[src/rtl/ebox_pkg.sv]
// Shared EBOX types and constants for the store queue and its forwarding search.
package ebox_pkg;

  localparam int unsigned STOREQ_DEPTH_DEFAULT = 4;
  // Entry address field is sized for the widest supported PA; narrower PAs are zero-extended.
  localparam int unsigned STOREQ_PA_W_MAX = 32;

  // PDP-10 bit n of a word lives at vector index 35-n, so LH is [35:18] and RH is [17:0].
  // we[1] enables LH, we[0] enables RH.
  typedef struct packed {
    logic [35:0]                data;
    logic [STOREQ_PA_W_MAX-1:0] pa;
    logic [1:0]                 we;
  } tStoreEntry;

  typedef enum logic {sqIDLE, sqREQ} tStoreQState;

endpackage

[src/rtl/store_fwd_match.sv]
// Combinational store-to-load forwarding: youngest valid entry matching READ_PA wins,
// searched independently per halfword.
module store_fwd_match
  import ebox_pkg::*;
#(
  parameter int unsigned DEPTH = STOREQ_DEPTH_DEFAULT,
  parameter int unsigned PA_W  = 22
) (
  input  tStoreEntry               entries [DEPTH],
  input  logic [DEPTH-1:0]         valid,
  input  logic [$clog2(DEPTH)-1:0] head,
  input  logic [PA_W-1:0]          read_pa,
  output logic [1:0]               fwd_hit,
  output logic [35:0]              fwd_data
);

  localparam int unsigned PTR_W = $clog2(DEPTH);

  logic [PTR_W-1:0] idx;

  always_comb begin
    fwd_hit  = '0;
    fwd_data = '0;
    idx      = '0;
    // Walk from the head (oldest) toward the tail so later matches override earlier ones.
    for (int unsigned k = 0; k < DEPTH; k++) begin
      idx = head + PTR_W'(k);
      if (valid[idx] && (entries[idx].pa == STOREQ_PA_W_MAX'(read_pa))) begin
        if (entries[idx].we[1]) begin
          fwd_hit[1]       = 1'b1;
          fwd_data[35:18]  = entries[idx].data[35:18];
        end
        if (entries[idx].we[0]) begin
          fwd_hit[0]       = 1'b1;
          fwd_data[17:0]   = entries[idx].data[17:0];
        end
      end
    end
  end

endmodule

[src/rtl/ebox_store_queue.sv]
// In-order store FIFO between the EBOX data path and the MBOX cache write port,
// with odd parity on the drain side and same-address forwarding to EBOX reads.
module ebox_store_queue
  import ebox_pkg::*;
#(
  parameter int unsigned DEPTH = STOREQ_DEPTH_DEFAULT,
  parameter int unsigned PA_W  = 22
) (
  input  logic                   CLK_EDP,
  input  logic                   FPGA_RESET_N,
  input  logic                   STORE_REQ,
  input  logic [35:0]            STORE_DATA,
  input  logic [PA_W-1:0]        STORE_PA,
  input  logic [1:0]             STORE_WE,
  output logic                   STORE_FULL,
  input  logic                   FLUSH,
  output logic                   MB_REQ,
  input  logic                   MB_ACK,
  output logic [35:0]            MB_DATA,
  output logic                   MB_PAR,
  output logic [PA_W-1:0]        MB_PA,
  output logic [1:0]             MB_WE,
  input  logic [PA_W-1:0]        READ_PA,
  output logic [1:0]             FWD_HIT,
  output logic [35:0]            FWD_DATA,
  output logic [$clog2(DEPTH):0] COUNT,
  output logic                   STORE_OVF
);

  localparam int unsigned PTR_W = $clog2(DEPTH);
  localparam int unsigned CNT_W = PTR_W + 1;

  tStoreEntry       mem_q [DEPTH];
  logic [DEPTH-1:0] valid_q, valid_d;
  logic [PTR_W-1:0] head_q, head_d, tail_q, tail_d;
  logic [CNT_W-1:0] count_q, count_d;
  tStoreQState      state_q, state_d;
  logic             ovf_q, ovf_d;
  logic             full, push, pop;

  assign full = (count_q == CNT_W'(DEPTH));
  // A push while full is dropped even if the head pops on the same edge.
  assign push = STORE_REQ & ~full & ~FLUSH;
  assign pop  = (state_q == sqREQ) & MB_ACK;

  always_comb begin
    head_d  = head_q;
    tail_d  = tail_q;
    valid_d = valid_q;
    count_d = count_q;
    state_d = state_q;
    ovf_d   = ovf_q;
    if (FLUSH) begin
      head_d  = tail_q;
      valid_d = '0;
      count_d = '0;
      state_d = sqIDLE;
      ovf_d   = 1'b0;
    end else begin
      if (STORE_REQ && full) ovf_d = 1'b1;
      if (push) begin
        valid_d[tail_q] = 1'b1;
        tail_d          = tail_q + PTR_W'(1);
      end
      if (pop) begin
        valid_d[head_q] = 1'b0;
        head_d          = head_q + PTR_W'(1);
      end
      count_d = count_q + CNT_W'(push) - CNT_W'(pop);
      case (state_q)
        sqIDLE:  if (push) state_d = sqREQ;
        sqREQ:   if (pop && !push && (count_q == CNT_W'(1))) state_d = sqIDLE;
        default: state_d = sqIDLE;
      endcase
    end
  end

  always_ff @(posedge CLK_EDP or negedge FPGA_RESET_N) begin
    if (!FPGA_RESET_N) begin
      head_q  <= '0;
      tail_q  <= '0;
      valid_q <= '0;
      count_q <= '0;
      state_q <= sqIDLE;
      ovf_q   <= 1'b0;
    end else begin
      head_q  <= head_d;
      tail_q  <= tail_d;
      valid_q <= valid_d;
      count_q <= count_d;
      state_q <= state_d;
      ovf_q   <= ovf_d;
    end
  end

  // Entry storage carries no reset; the valid bits alone define occupancy.
  always_ff @(posedge CLK_EDP) begin
    if (push) begin
      mem_q[tail_q] <= '{data: STORE_DATA, pa: STOREQ_PA_W_MAX'(STORE_PA), we: STORE_WE};
    end
  end

  assign MB_REQ     = (state_q == sqREQ);
  assign MB_DATA    = MB_REQ ? mem_q[head_q].data : '0;
  assign MB_PA      = MB_REQ ? mem_q[head_q].pa[PA_W-1:0] : '0;
  assign MB_WE      = MB_REQ ? mem_q[head_q].we : '0;
  assign MB_PAR     = ~^MB_DATA;
  assign STORE_FULL = full;
  assign COUNT      = count_q;
  assign STORE_OVF  = ovf_q;

  store_fwd_match #(
    .DEPTH (DEPTH),
    .PA_W  (PA_W)
  ) u_fwd (
    .entries  (mem_q),
    .valid    (valid_q),
    .head     (head_q),
    .read_pa  (READ_PA),
    .fwd_hit  (FWD_HIT),
    .fwd_data (FWD_DATA)
  );

endmodule

[config.mk]
export PLATFORM = asap7
export DESIGN_NAME = ebox_store_queue
export DESIGN_NICKNAME = d
export VERILOG_FILES = /design/src/rtl/ebox_pkg.sv /design/src/rtl/store_fwd_match.sv /design/src/rtl/ebox_store_queue.sv
export SDC_FILE = /design/constraint.sdc
export NUM_CORES = 1
export LEC_CHECK = 0
export ABC_AREA = 1
export BUFFER_PORTS_ARGS = -buffer_cell BUFx2_ASAP7_75t_R
export CAP_MARGIN = 20
export CORE_ASPECT_RATIO = 2
export CORE_MARGIN = 2
export CORE_UTILIZATION = 56
export CORNER = TC
export DETAILED_ROUTE_END_ITERATION = 10
export GPL_TIMING_DRIVEN = 1
export PLACE_DENSITY = 0.88
export SLEW_MARGIN = 20
export SYNTH_ARGS = -nofsm -noshare
export SYNTH_HDL_FRONTEND = slang
export SYNTH_HIERARCHICAL = 1
export SYNTH_MINIMUM_KEEP_SIZE = 0
export SYNTH_SLANG_ARGS = --single-unit
export TNS_END_PERCENT = 30
[constraint.sdc]
# times in ps, capacitances in fF
create_clock -name CLK_EDP -period 550 [get_ports CLK_EDP]
set_clock_uncertainty 15 [all_clocks]
set_input_delay 82.5 -clock CLK_EDP [delete_from_list [all_inputs] [get_ports CLK_EDP]]
set_output_delay 82.5 -clock CLK_EDP [all_outputs]
set_load 1 [all_outputs]
==> run metrics, run 1 <==
status=finished with violations; failing checks=negative setup slack; wire length on M2=around 3000 um; RSZ-0062 raised after global routing=yes; # rows=136; Setup WS post-layout=-126.2 ps; core box area=roughly 680 sq um; DIE AREA=921.4 sq um; worst-skew pair later-pin latency=just under 90 ps; P per Cell Area=15670 mW/mm^2; Netlist cell types=40; Ys Warns=33; most common cell after layout, fill and taps aside=NOR2x1; Initial Utilization=0.5662; routed vias=roughly 31000; final wirelength=10140 um; Die Wd=22.49 um; P_leak=approximately 0.36 uW; M4 wire len=879 um; Setup violations, final=39; die height=roughly 40 um; Synth Area per Inst=0.1070 sq um; commonest non-fill, non-tap cells in the layout=NOR2x1, AO21x1, INVx1; post-synthesis sequential area ratio=0.1957; number of global-route vias before repair=28930; netlist area before placement=382.8 sq um; post-synthesis simple-gate area fraction=0.3720; fin crit period=676.2 ps; hold_ws=5.773 ps; Hold Path Class=in2reg; Slew Viols, Final=0; Worst Max-Slew Pin Slew=roughly 230 ps; Tot GR Track Use=0.1281; post-synthesis xor/xnor area fraction=0.02624; I/O pins=192; Initial DRC Count=approximately 550; detailed placement HPWL=8111 um; Gate Count Post-Synth=3577; Port Buffer Count=191; CTS Buffer Depth=3; routed wl M3=roughly 5600 um; Util after Layout=0.6377; DR WL/cell=2.381 um; clock tree sinks=about 250; 1st-pass router iterations=4; largest net degree at the start of global routing=around 110; Num CTS Buffers=15; final-report hold violation count=0; maximum vdd drop=roughly 6 mV; Routed Antenna Nets=0; H-tree depth=1; CP Launch Type=flip-flop; nets@finish=4067; Worst Path Arrival=about 580 ps; Compound-Gate Fraction of Synth Area=0.3021; Worst-path clk slew=20 ps; RePlAce Congestion=0.6883; area delta synth->final=12.63%; adder-cell area share of the yosys netlist=0.0005332; Req. time, crit path=453 ps; grt total ovfl=0; Antenna Cells=0; CP Class=reg2out; share of layout cells above drive strength 1=0.2397; endpoint class of the critical path=primary output; FILL cells=3446; critical-path maximum fanout=24; Slew HR=0.2664; post-DR vias/cell=between 7 and 8; largest family of logic cells by synthesized area=simple AND/OR/NAND/NOR gates; maximum clock rate=1.479 GHz; DR DRC count=0; final period utilization=1.229; TritonCTS clock tree=built; Synth Register Bits=253; root buffer cell=BUFx8; number of max-cap violations=0; first-pass GRT wire length=15070 um
[area by class of cell]
| type | count | area (sq um) | area share |
|---|---|---|---|
| multi-input cells | 2680 | 269.5 | 0.6250 |
| clock inverters | 4 | 0.3645 | 0.0008454 |
| well taps | 272 | 7.932 | 0.01840 |
| clock buffers | 22 | 5.132 | 0.01190 |
| repair buffers | 567 | 52.52 | 0.1218 |
| tie cells | 63 | 2.756 | 0.006391 |
| flip-flops and latches | 253 | 74.91 | 0.1737 |
| inverters | 399 | 18.08 | 0.04193 |
[flip-flops by register name, indices dropped and copies added, names as in the netlist]
name and count:
head_q 2, tail_q 2, MB_REQ 1, valid_q 4, mem_q 240, COUNT 3
STORE_OVF 1
[cells by family (layout without fill, tap and decap cells)]
kind of cell             count (synthesis)  count (layout)
adder cells (fa/ha/maj)                  1               1
XOR/XNOR                                62              62
other                                    2              63
AND/OR/NAND/NOR                       1512            1512
AO/OA/AOI/OAI                         1105            1105
flip-flops                             253             253
buffers and inverters                  642             992
[per-layer routing]
metal   GRT usage  vias up  part of all wire
M1              -    12200                 -
M4        0.02358      299             0.087
M3         0.3060     1875              0.55
M2         0.2274    16580              0.29
M7       0.003496        -            0.0038
M5        0.05397       12             0.063
M6     0.00006635       10           0.00030
[cell usage after synthesis]
cell type	instances	area share
XOR2x2	46	0.019
OA211x2	5	0.0015
AND2x4	1	0.00038
AOI22x1	43	0.016
AOI21x1	247	0.075
INVx3	1	0.00019
BUFx3	38	0.0087
NAND2x1	366	0.084
TIELOx1	1	0.00011
NAND2x2	2	0.00076
AND2x2	222	0.051
OR4x1	1	0.00027
XOR2x1	7	0.0032
DFFHQNx1	240	0.18
BUFx6f	24	0.0091
AO32x1	1	0.00030
TIEHIx1	1	0.00011
OR2x2	9	0.0021
OAI21x1	215	0.066
INVx5	2	0.00053
DFFASRHQNx1	13	0.013
FAx1	1	0.00053
INVx1	393	0.045
AO22x1	49	0.017
NOR3x2	4	0.0030
NOR3x1	54	0.023
INVx2	3	0.00046
NAND3x1	49	0.021
OR3x1	40	0.0091
AO21x1	510	0.12
OA21x2	31	0.0083
AND3x1	19	0.0043
BUFx2	155	0.030
NOR2x2	3	0.0011
OAI22x1	4	0.0015
BUFx12f	5	0.0034
NOR2x1	735	0.17
XNOR2x2	9	0.0038
BUFx4f	21	0.0064
NAND3x2	7	0.0053
[critical path, stage by stage, from the launching register on]
cell	delay, ps
DFFASRHQNx1	64
BUFx6f	26
INVx13	13
CKINVDCx10	20
BUFx3	31
NAND2x1	17
NAND2x1	18
BUFx3	21
NAND2x1	8
AOI21x1	21
NOR2x1	21
NAND2x1	19
NOR2x1	15
NAND2x1	19
NOR2x2	23
NAND3x2	28
BUFx6f	32
NOR3x1	20
OAI21x1	17
NAND2x1	11
BUFx2	20
[final timing paths]
path	start	end	slack [ps]	cells past startpoint
setup / recovery	head_q[0]$_DFFE_PN0P_	FWD_DATA[4]	-126	20
hold / removal	STORE_DATA[6]	mem_q[110]$_DFFE_PP_	6	2
setup reg to reg	COUNT[0]$_DFF_PN0_	mem_q[248]$_DFFE_PP_	149	7
hold reg to reg	mem_q[215]$_DFFE_PP_	mem_q[215]$_DFFE_PP_	56	2
max in group asynchronous	FPGA_RESET_N	head_q[1]$_DFFE_PN0P_	482	3
min in group asynchronous	FPGA_RESET_N	MB_REQ$_DFF_PN0_	15	3
[metrics by stage]
stage | total power [uW] | instance area, sq um | TNS (ps) | cells | setup WS, ps
finish | 6757 | 431.2 | -4631 | 4260 | -126.2
global route | 6970 | 431.2 | -5477 | 4260 | -145.4
global placement | 6222 | 421.2 | -688.1 | 4193 | -21.49
floorplan | 5428 | 387.4 | -442.5 | 3638 | -21.60
detailed placement | 6297 | 421.2 | -813.6 | 4193 | -25.18
CTS | 6702 | 430.1 | -4572 | 4253 | -121.8
[power by group]
group	total, uW	internal, uW	leakage, uW	switching (uW)
sequential	1280	1050	0.0572	232
combinational	5080	2230	0.293	2850
clock	394	195	0.00819	199
total	6760	3480	0.358	3280
[timing repair]
action                     CTS  global route
hold buffers                34             5
hold endpoints to repair   122            15
pin swaps                    3             5
resized for setup           14             7
setup endpoints to repair   53            40
setup buffers                0             2
Power figures use the tool's default switching activity.
==> inputs of run 2 (changes only) <==
--- a/config.mk
+++ b/config.mk
@@ -10,11 +10,12 @@
 export CAP_MARGIN = 20
 export CORE_ASPECT_RATIO = 2
 export CORE_MARGIN = 2
-export CORE_UTILIZATION = 56
+export CORE_UTILIZATION = 60
 export CORNER = TC
 export DETAILED_ROUTE_END_ITERATION = 10
 export GPL_TIMING_DRIVEN = 1
-export PLACE_DENSITY = 0.88
+export HOLD_SLACK_MARGIN = 2.0
+export PLACE_DENSITY = 0.9
 export SLEW_MARGIN = 20
 export SYNTH_ARGS = -nofsm -noshare
 export SYNTH_HDL_FRONTEND = slang
==> constraint.sdc (replaced) <==
# times in ps, capacitances in fF
create_clock -name CLK_EDP -period 835 [get_ports CLK_EDP]
set_clock_uncertainty 15 [all_clocks]
set_input_delay 125.25 -clock CLK_EDP [delete_from_list [all_inputs] [get_ports CLK_EDP]]
set_output_delay 125.25 -clock CLK_EDP [all_outputs]
set_load 1 [all_outputs]
==> run metrics, run 2 (synthesized netlist as in run 1, its figures left out) <==
status=finished clean; Slew HR=0.2025 (-0.06382); commonest non-fill, non-tap cells in the layout=NOR2x1, AO21x1, INVx1; Hold Path Class=in2async; share of layout cells above drive strength 1=0.1688 (-0.07096); DR WL/cell=2.378 um (-0.14%); CP most frequent cell=BUFx6f; WP buf/inv=7 (unchanged); maximum clock rate=1.201 GHz; CP Launch Type=flip-flop; Worst Setup Slack post-DPL=74.24 ps (+99.42 ps); 1st-pass router iterations=4 (unchanged); root buffer cell=BUFx8; DIE AREA=868.3 sq um (-5.8%); slowest CP cell=BUFx3; clock tree sinks=253 (unchanged); P_leak=0.3093 uW (-14%); fin crit period=~830 ps; most common cell after layout, fill and taps aside=NOR2x1; hold_ws=26.28 ps (+20.51 ps); placed cell area=391.1 sq um (-7.2%); final period utilization=0.9973; Initial DRC Count=388 (-29%); CTS Hold Bufs=0 (-100%); Port Buffer Count=191 (unchanged); reg-to-reg critical path startpoint=head_q[1]$_DFFE_PN0P_; Num CTS Buffers=15 (unchanged); max reg flops=240 (unchanged); area delta synth->final=4.224%; Setup violations, final=0 (-100%); Worst Path Arrival=693 ps (+114 ps); Routed Antenna Nets=0 (unchanged); sequential share of power=0.204 (+0.014); worst path cell trace=BUFx6f -> INVx13 -> INVx8 -> BUFx3 -> BUFx6f -> BUFx24 -> AOI21x1 -> AND2x2 -> AO21x1 -> NOR3x1 -> OAI21x1 -> NAND2x1 -> BUFx2; Worst Max-Slew Pin Slew=255.2 ps (+20.42 ps); Tot GR Track Use=0.1253 (-0.002757); footprint of the multi-input gates=268.4 sq um (-0.39%); # rows=131 (-3.7%); first-pass GRT wire length=14030 um (-6.9%); maximum vdd drop=5.413 mV (-9.8%); Slew Viols, Final=0 (unchanged); P per Cell Area=10370 mW/mm^2 (-34%); Combinational Power Share=0.733 (-0.019); detailed placement HPWL=6996 um (-14%); nets@finish=3748 (-7.8%); worst reg2reg path depth=6 (-1); grt total ovfl=0 (unchanged); flop2flop setup slack=393 ps (+244 ps); post-DR vias/cell=7.409 (+1.9%); largest net degree at the start of global routing=177 (+69%); clock power share=0.063 (+0.005); TritonCTS clock tree=built; I/O pins=192 (unchanged); worst-skew pair later-pin latency=86 ps (-4 ps); number of max-cap violations=0 (unchanged); Die Wd=21.86 um (-2.8%); Req. time, crit path=695 ps (+242 ps); final-report hold violation count=0 (unchanged); number of global-route vias before repair=27280 (-5.7%); Finished Cell Area=399.0 sq um (-7.5%); Antenna Cells=0 (unchanged); CP Class=reg2out; DR DRC count=0 (unchanged); Tot Pwr=4135 uW (-39%); H-tree depth=1 (unchanged); switching share of power=0.4979 (+0.01263); NetSw=2059 uW (-37%); endpoint class of the critical path=primary output; critical-path maximum fanout=66 (+180%); RePlAce Congestion=0.6752 (-1.9%); final wirelength=9345 um (-7.9%); RSZ-0062 raised after global routing=yes; RR Endpoint=valid_q[1]$_DFF_PN0_; Initial Utilization=0.6092 (+0.04305); CP delay by family, top=buffers and inverters; Worst-path clk slew=18 ps (-2 ps); Sequential Area=74.91 sq um (unchanged); Pint=2076 uW (-40%); largest reg by FF count=mem_q; FILL cells=3428 (-0.52%); Setup WS post-layout=2.250 ps (+128.5 ps); CTS Buffer Depth=3 (unchanged); core box area=628.4 sq um (-7.1%); die height=39.72 um (-3.1%); routed vias=29120 (-6.0%); CP peak stage delay=96 ps (+32 ps)
run 2: changes by cell type in the layout (fill, tap and decap cells not counted), moves of 2 or more:
| cell | before | now |
|---|---|---|
| BUFx12f | 3 | 0 |
| BUFx2 | 233 | 193 |
| BUFx24 | 1 | 3 |
| BUFx3 | 243 | 29 |
| BUFx4f | 9 | 1 |
| BUFx6f | 77 | 18 |
| BUFx8 | 3 | 6 |
| NAND2x1 | 357 | 366 |
| NAND2x2 | 11 | 2 |
| NOR2x1 | 730 | 735 |
| NOR2x2 | 8 | 4 |
run 2: metal layers:
layer	track usage	wire (um)	up-vias
M4	0.03007	926	230
M3	0.2951	5086	1644
M1	-	-	11560
M7	0.003183	28	-
M6	0.00007042	0	4
M5	0.04597	521	6
M2	0.2283	2781	15670
run 2: repair_timing:
action                                  4_1_cts  5_1_grt
resized for setup                             0        3
gates cloned                                  1        0
pin swaps                                     1        2
setup buffers                                 3        2
endpoints found under the setup margin       30       37
run 2: final cells by class:
class	count	area share
tie	63	0.006907
clock buffer	22	0.01345
inverter	399	0.04484
sequential	253	0.1878
clock inverter	3	0.001169
multi-input combinational	2681	0.6728
timing repair buffer	247	0.05394
tap	262	0.01915
run 2: worst max path at each step:
stage                               start            to  cells after the start
floorplan           head_q[1]$_DFFE_PN0P_  FWD_DATA[10]                     17
global placement    head_q[1]$_DFFE_PN0P_        MB_PAR                     12
detailed placement  head_q[1]$_DFFE_PN0P_        MB_PAR                     12
CTS                 head_q[1]$_DFFE_PN0P_  FWD_DATA[29]                     15
global route        head_q[1]$_DFFE_PN0P_   FWD_DATA[5]                     15
finish              head_q[0]$_DFFE_PN0P_  FWD_DATA[11]                     13
run 2: per-stage QoR:
step           std cells  TNS (ps)  utilization
6_report            3930         0       0.6349
5_1_grt             3930  -0.08477       0.6349
4_1_cts             3925         0       0.6322
3_5_place_dp        3896         0       0.6223
3_3_place_gp        3896         0       0.6223
2_1_floorplan       3638         0            -
run 2: power by group through the flow:
stage | combinational [uW] | sequential, uW | clock [uW]
final | 3030 | 844 | 261
after global routing | 3150 | 854 | 273
after detailed placement | 2980 | 858 | 0
after floorplan | 2710 | 841 | 0
after CTS | 3000 | 844 | 263
after global placement | 2940 | 855 | 0
==> inputs of run 3 (changes only) <==
==> constraint.sdc (replaced) <==
# times in ps, capacitances in fF
create_clock -name CLK_EDP -period 870 [get_ports CLK_EDP]
set_clock_uncertainty 15 [all_clocks]
set_input_delay 130.5 -clock CLK_EDP [delete_from_list [all_inputs] [get_ports CLK_EDP]]
set_output_delay 130.5 -clock CLK_EDP [all_outputs]
set_load 1 [all_outputs]
==> run metrics, run 3 (synthesized netlist as in run 1, its figures left out) <==
DIE AREA=868.3 sq um (unchanged); Req. time, crit path=725 ps (+30 ps); Tot GR Track Use=0.1223 (-0.002968); CP most frequent cell=XOR2x2; fin crit period=868.9 ps; CP delay by family, top=XOR/XNOR gates; largest net degree at the start of global routing=130 (-27%); nets@finish=3751 (+0.080%); Pint=1990 uW (-4.2%); CP Launch Type=flip-flop; clock power share=0.065 (+0.002); largest reg by FF count=mem_q; endpoint class of the critical path=primary output; number of max-cap violations=0 (unchanged); die height=39.72 um (unchanged); Slew HR=0.09357 (-0.1090); final-report hold violation count=0 (unchanged); core box area=628.4 sq um (unchanged); Port Buffer Count=191 (unchanged); Num CTS Buffers=15 (unchanged); P_leak=0.3114 uW (+0.68%); RePlAce Congestion=0.6944 (+2.8%); grt total ovfl=0 (unchanged); final wirelength=9117 um (-2.4%); M2 Track Usage GR=0.2256 (-0.002695); CTS Hold Bufs=0 (unchanged); grt M3 use=0.2886 (-0.006470); root buffer cell=BUFx8; placed instance count=3891 (-0.13%); TritonCTS clock tree=built; Initial Utilization=0.6092 (unchanged); Antenna Cells=0 (unchanged); CP Class=reg2out; Hold Path Class=in2async; area delta synth->final=4.323% (about the same); NetSw=1975 uW (-4.1%); DR WL/cell=2.318 um (-2.5%); slowest CP cell=NOR2x2; P per Cell Area=9927 mW/mm^2 (-4.2%); CTS Buffer Depth=3 (unchanged); Die Wd=21.86 um (unchanged); footprint of the multi-input gates=268.3 sq um (about the same); DR DRC count=0 (unchanged); detailed placement HPWL=6969 um (-0.39%); placed cell area=390.4 sq um (-0.17%); I/O pins=192 (unchanged); maximum vdd drop=4.537 mV (-16%); post-DR vias/cell=7.376 (-0.44%); sequential share of power=0.205 (about the same); Setup violations, final=0 (unchanged); share of layout cells above drive strength 1=0.1694 (+0.0006793); WP buf/inv=3 (-4); status=finished clean; final period utilization=0.9987; busiest grt layer=M3; max reg flops=240 (unchanged); Worst Max-Slew Pin Slew=290.1 ps (+34.87 ps); Combinational Power Share=0.730 (-0.003); Slew Viols, Final=0 (unchanged); critical-path maximum fanout=89 (+35%); commonest non-fill, non-tap cells in the layout=NOR2x1, AO21x1, INVx1; Sequential Area=74.91 sq um (unchanged); Finished Cell Area=399.4 sq um (about the same); worst path cell trace=INVx5 -> BUFx8 -> NOR2x2 -> AOI22x1 -> AOI21x1 -> XOR2x2 -> XNOR2x2 -> XOR2x1 -> XOR2x2 -> OAI21x1 -> NAND2x2 -> BUFx2; CP peak stage delay=134 ps (+38 ps); routed vias=29010 (-0.37%); Worst Path Arrival=723 ps (+31 ps); clock tree sinks=253 (unchanged); Routed Antenna Nets=0 (unchanged); first-pass GRT wire length=13760 um (-2.0%); 1st-pass router iterations=4 (unchanged); Util after Layout=0.6355 (about the same); Worst-path clk slew=18 ps (about the same); M4 usage=0.02692 (-0.003149); maximum clock rate=1.151 GHz; FILL cells=3401 (-0.79%); Final Non-Filler Cells=3933 (+0.076%); switching share of power=0.4981 (about the same); worst-skew pair later-pin latency=86 ps (about the same); H-tree depth=1 (unchanged); number of global-route vias before repair=26640 (-2.3%); Initial DRC Count=374 (-3.6%); most common cell after layout, fill and taps aside=NOR2x1; # rows=131 (unchanged)
[run 3: changes by cell type in the layout (fill, tap and decap cells not counted)]
cell	before	now
BUFx2	193	191
BUFx10	6	2
BUFx3	29	32
BUFx4	1	0
BUFx8	6	4
BUFx16f	12	14
INVx5	2	3
INVx6	0	3
BUFx6f	18	22
NOR2x2	4	3
[run 3: area by class of cell]
type / instances / share of cell area
multi-input cells: 2680 / 0.6718
repair buffers: 251 / 0.05465
clock buffers: 18 / 0.01285
flip-flops and latches: 253 / 0.1876
inverters: 399 / 0.04480
tie cells: 63 / 0.006900
well taps: 262 / 0.01913
clock inverters: 7 / 0.002300
[run 3: path summary, 6_finish.rpt]
check                      slack (ps)  cells past startpoint                  start                    end
min                                30                      1           FPGA_RESET_N  STORE_OVF$_DFFE_PN0P_
max in group asynchronous         784                      1           FPGA_RESET_N  tail_q[0]$_DFFE_PN0P_
min in group CLK_EDP               53                      2          STORE_DATA[9]   mem_q[253]$_DFFE_PP_
min reg2reg                        57                      2    mem_q[14]$_DFFE_PP_    mem_q[14]$_DFFE_PP_
max                                 1                     12  head_q[1]$_DFFE_PN0P_                 MB_PAR
max reg2reg                       394                      5  head_q[1]$_DFFE_PN0P_   valid_q[1]$_DFF_PN0_
[run 3: worst register-to-register path, delay by kind of cell (launching register included)]
family | cells | stage delay, ps
and+or+nand+nor | 2 | 218
buffers and inverters | 2 | 120
DFF | 1 | 75
AOI/OAI and AO/OA | 1 | 32
[run 3: power groups by stage]
| stage | logic [uW] | registers (uW) | clock network, uW |
|---|---|---|---|
| after floorplan | 2600 | 807 | 0 |
| after global placement | 2820 | 823 | 0 |
| after detailed placement | 2850 | 825 | 0 |
| after CTS | 2860 | 814 | 259 |
| after global routing | 3010 | 822 | 269 |
| final | 2900 | 812 | 257 |
[run 3: timing repair]
item / in CTS / in global routing
setup buffers: 0 / 13
setup endpoints to repair: 0 / 39
resized for setup: 0 / 2
endpoints found under the hold margin: 0 / 0
[run 3: metal layers]
layer	up-vias	wire length [um]	part of all wire
M1	11570	-	-
M2	15580	2696	0.30
M3	1662	4978	0.55
M4	194	929	0.10
M5	6	482	0.053
M6	6	0	0
M7	-	28	0.0031
[run 3: stage by stage]
stage                     total power, uW  setup slack [ps]  TNS [ps]  hold slack (ps)
final                                3964             1.125         0            29.61
after detailed placement             3678             115.5         0            56.49
after global placement               3638             123.6         0            56.15
after CTS                            3932             22.04         0            27.60
after floorplan                      3412             221.0         0            54.86
after global routing                 4100            -13.99    -13.99            24.90
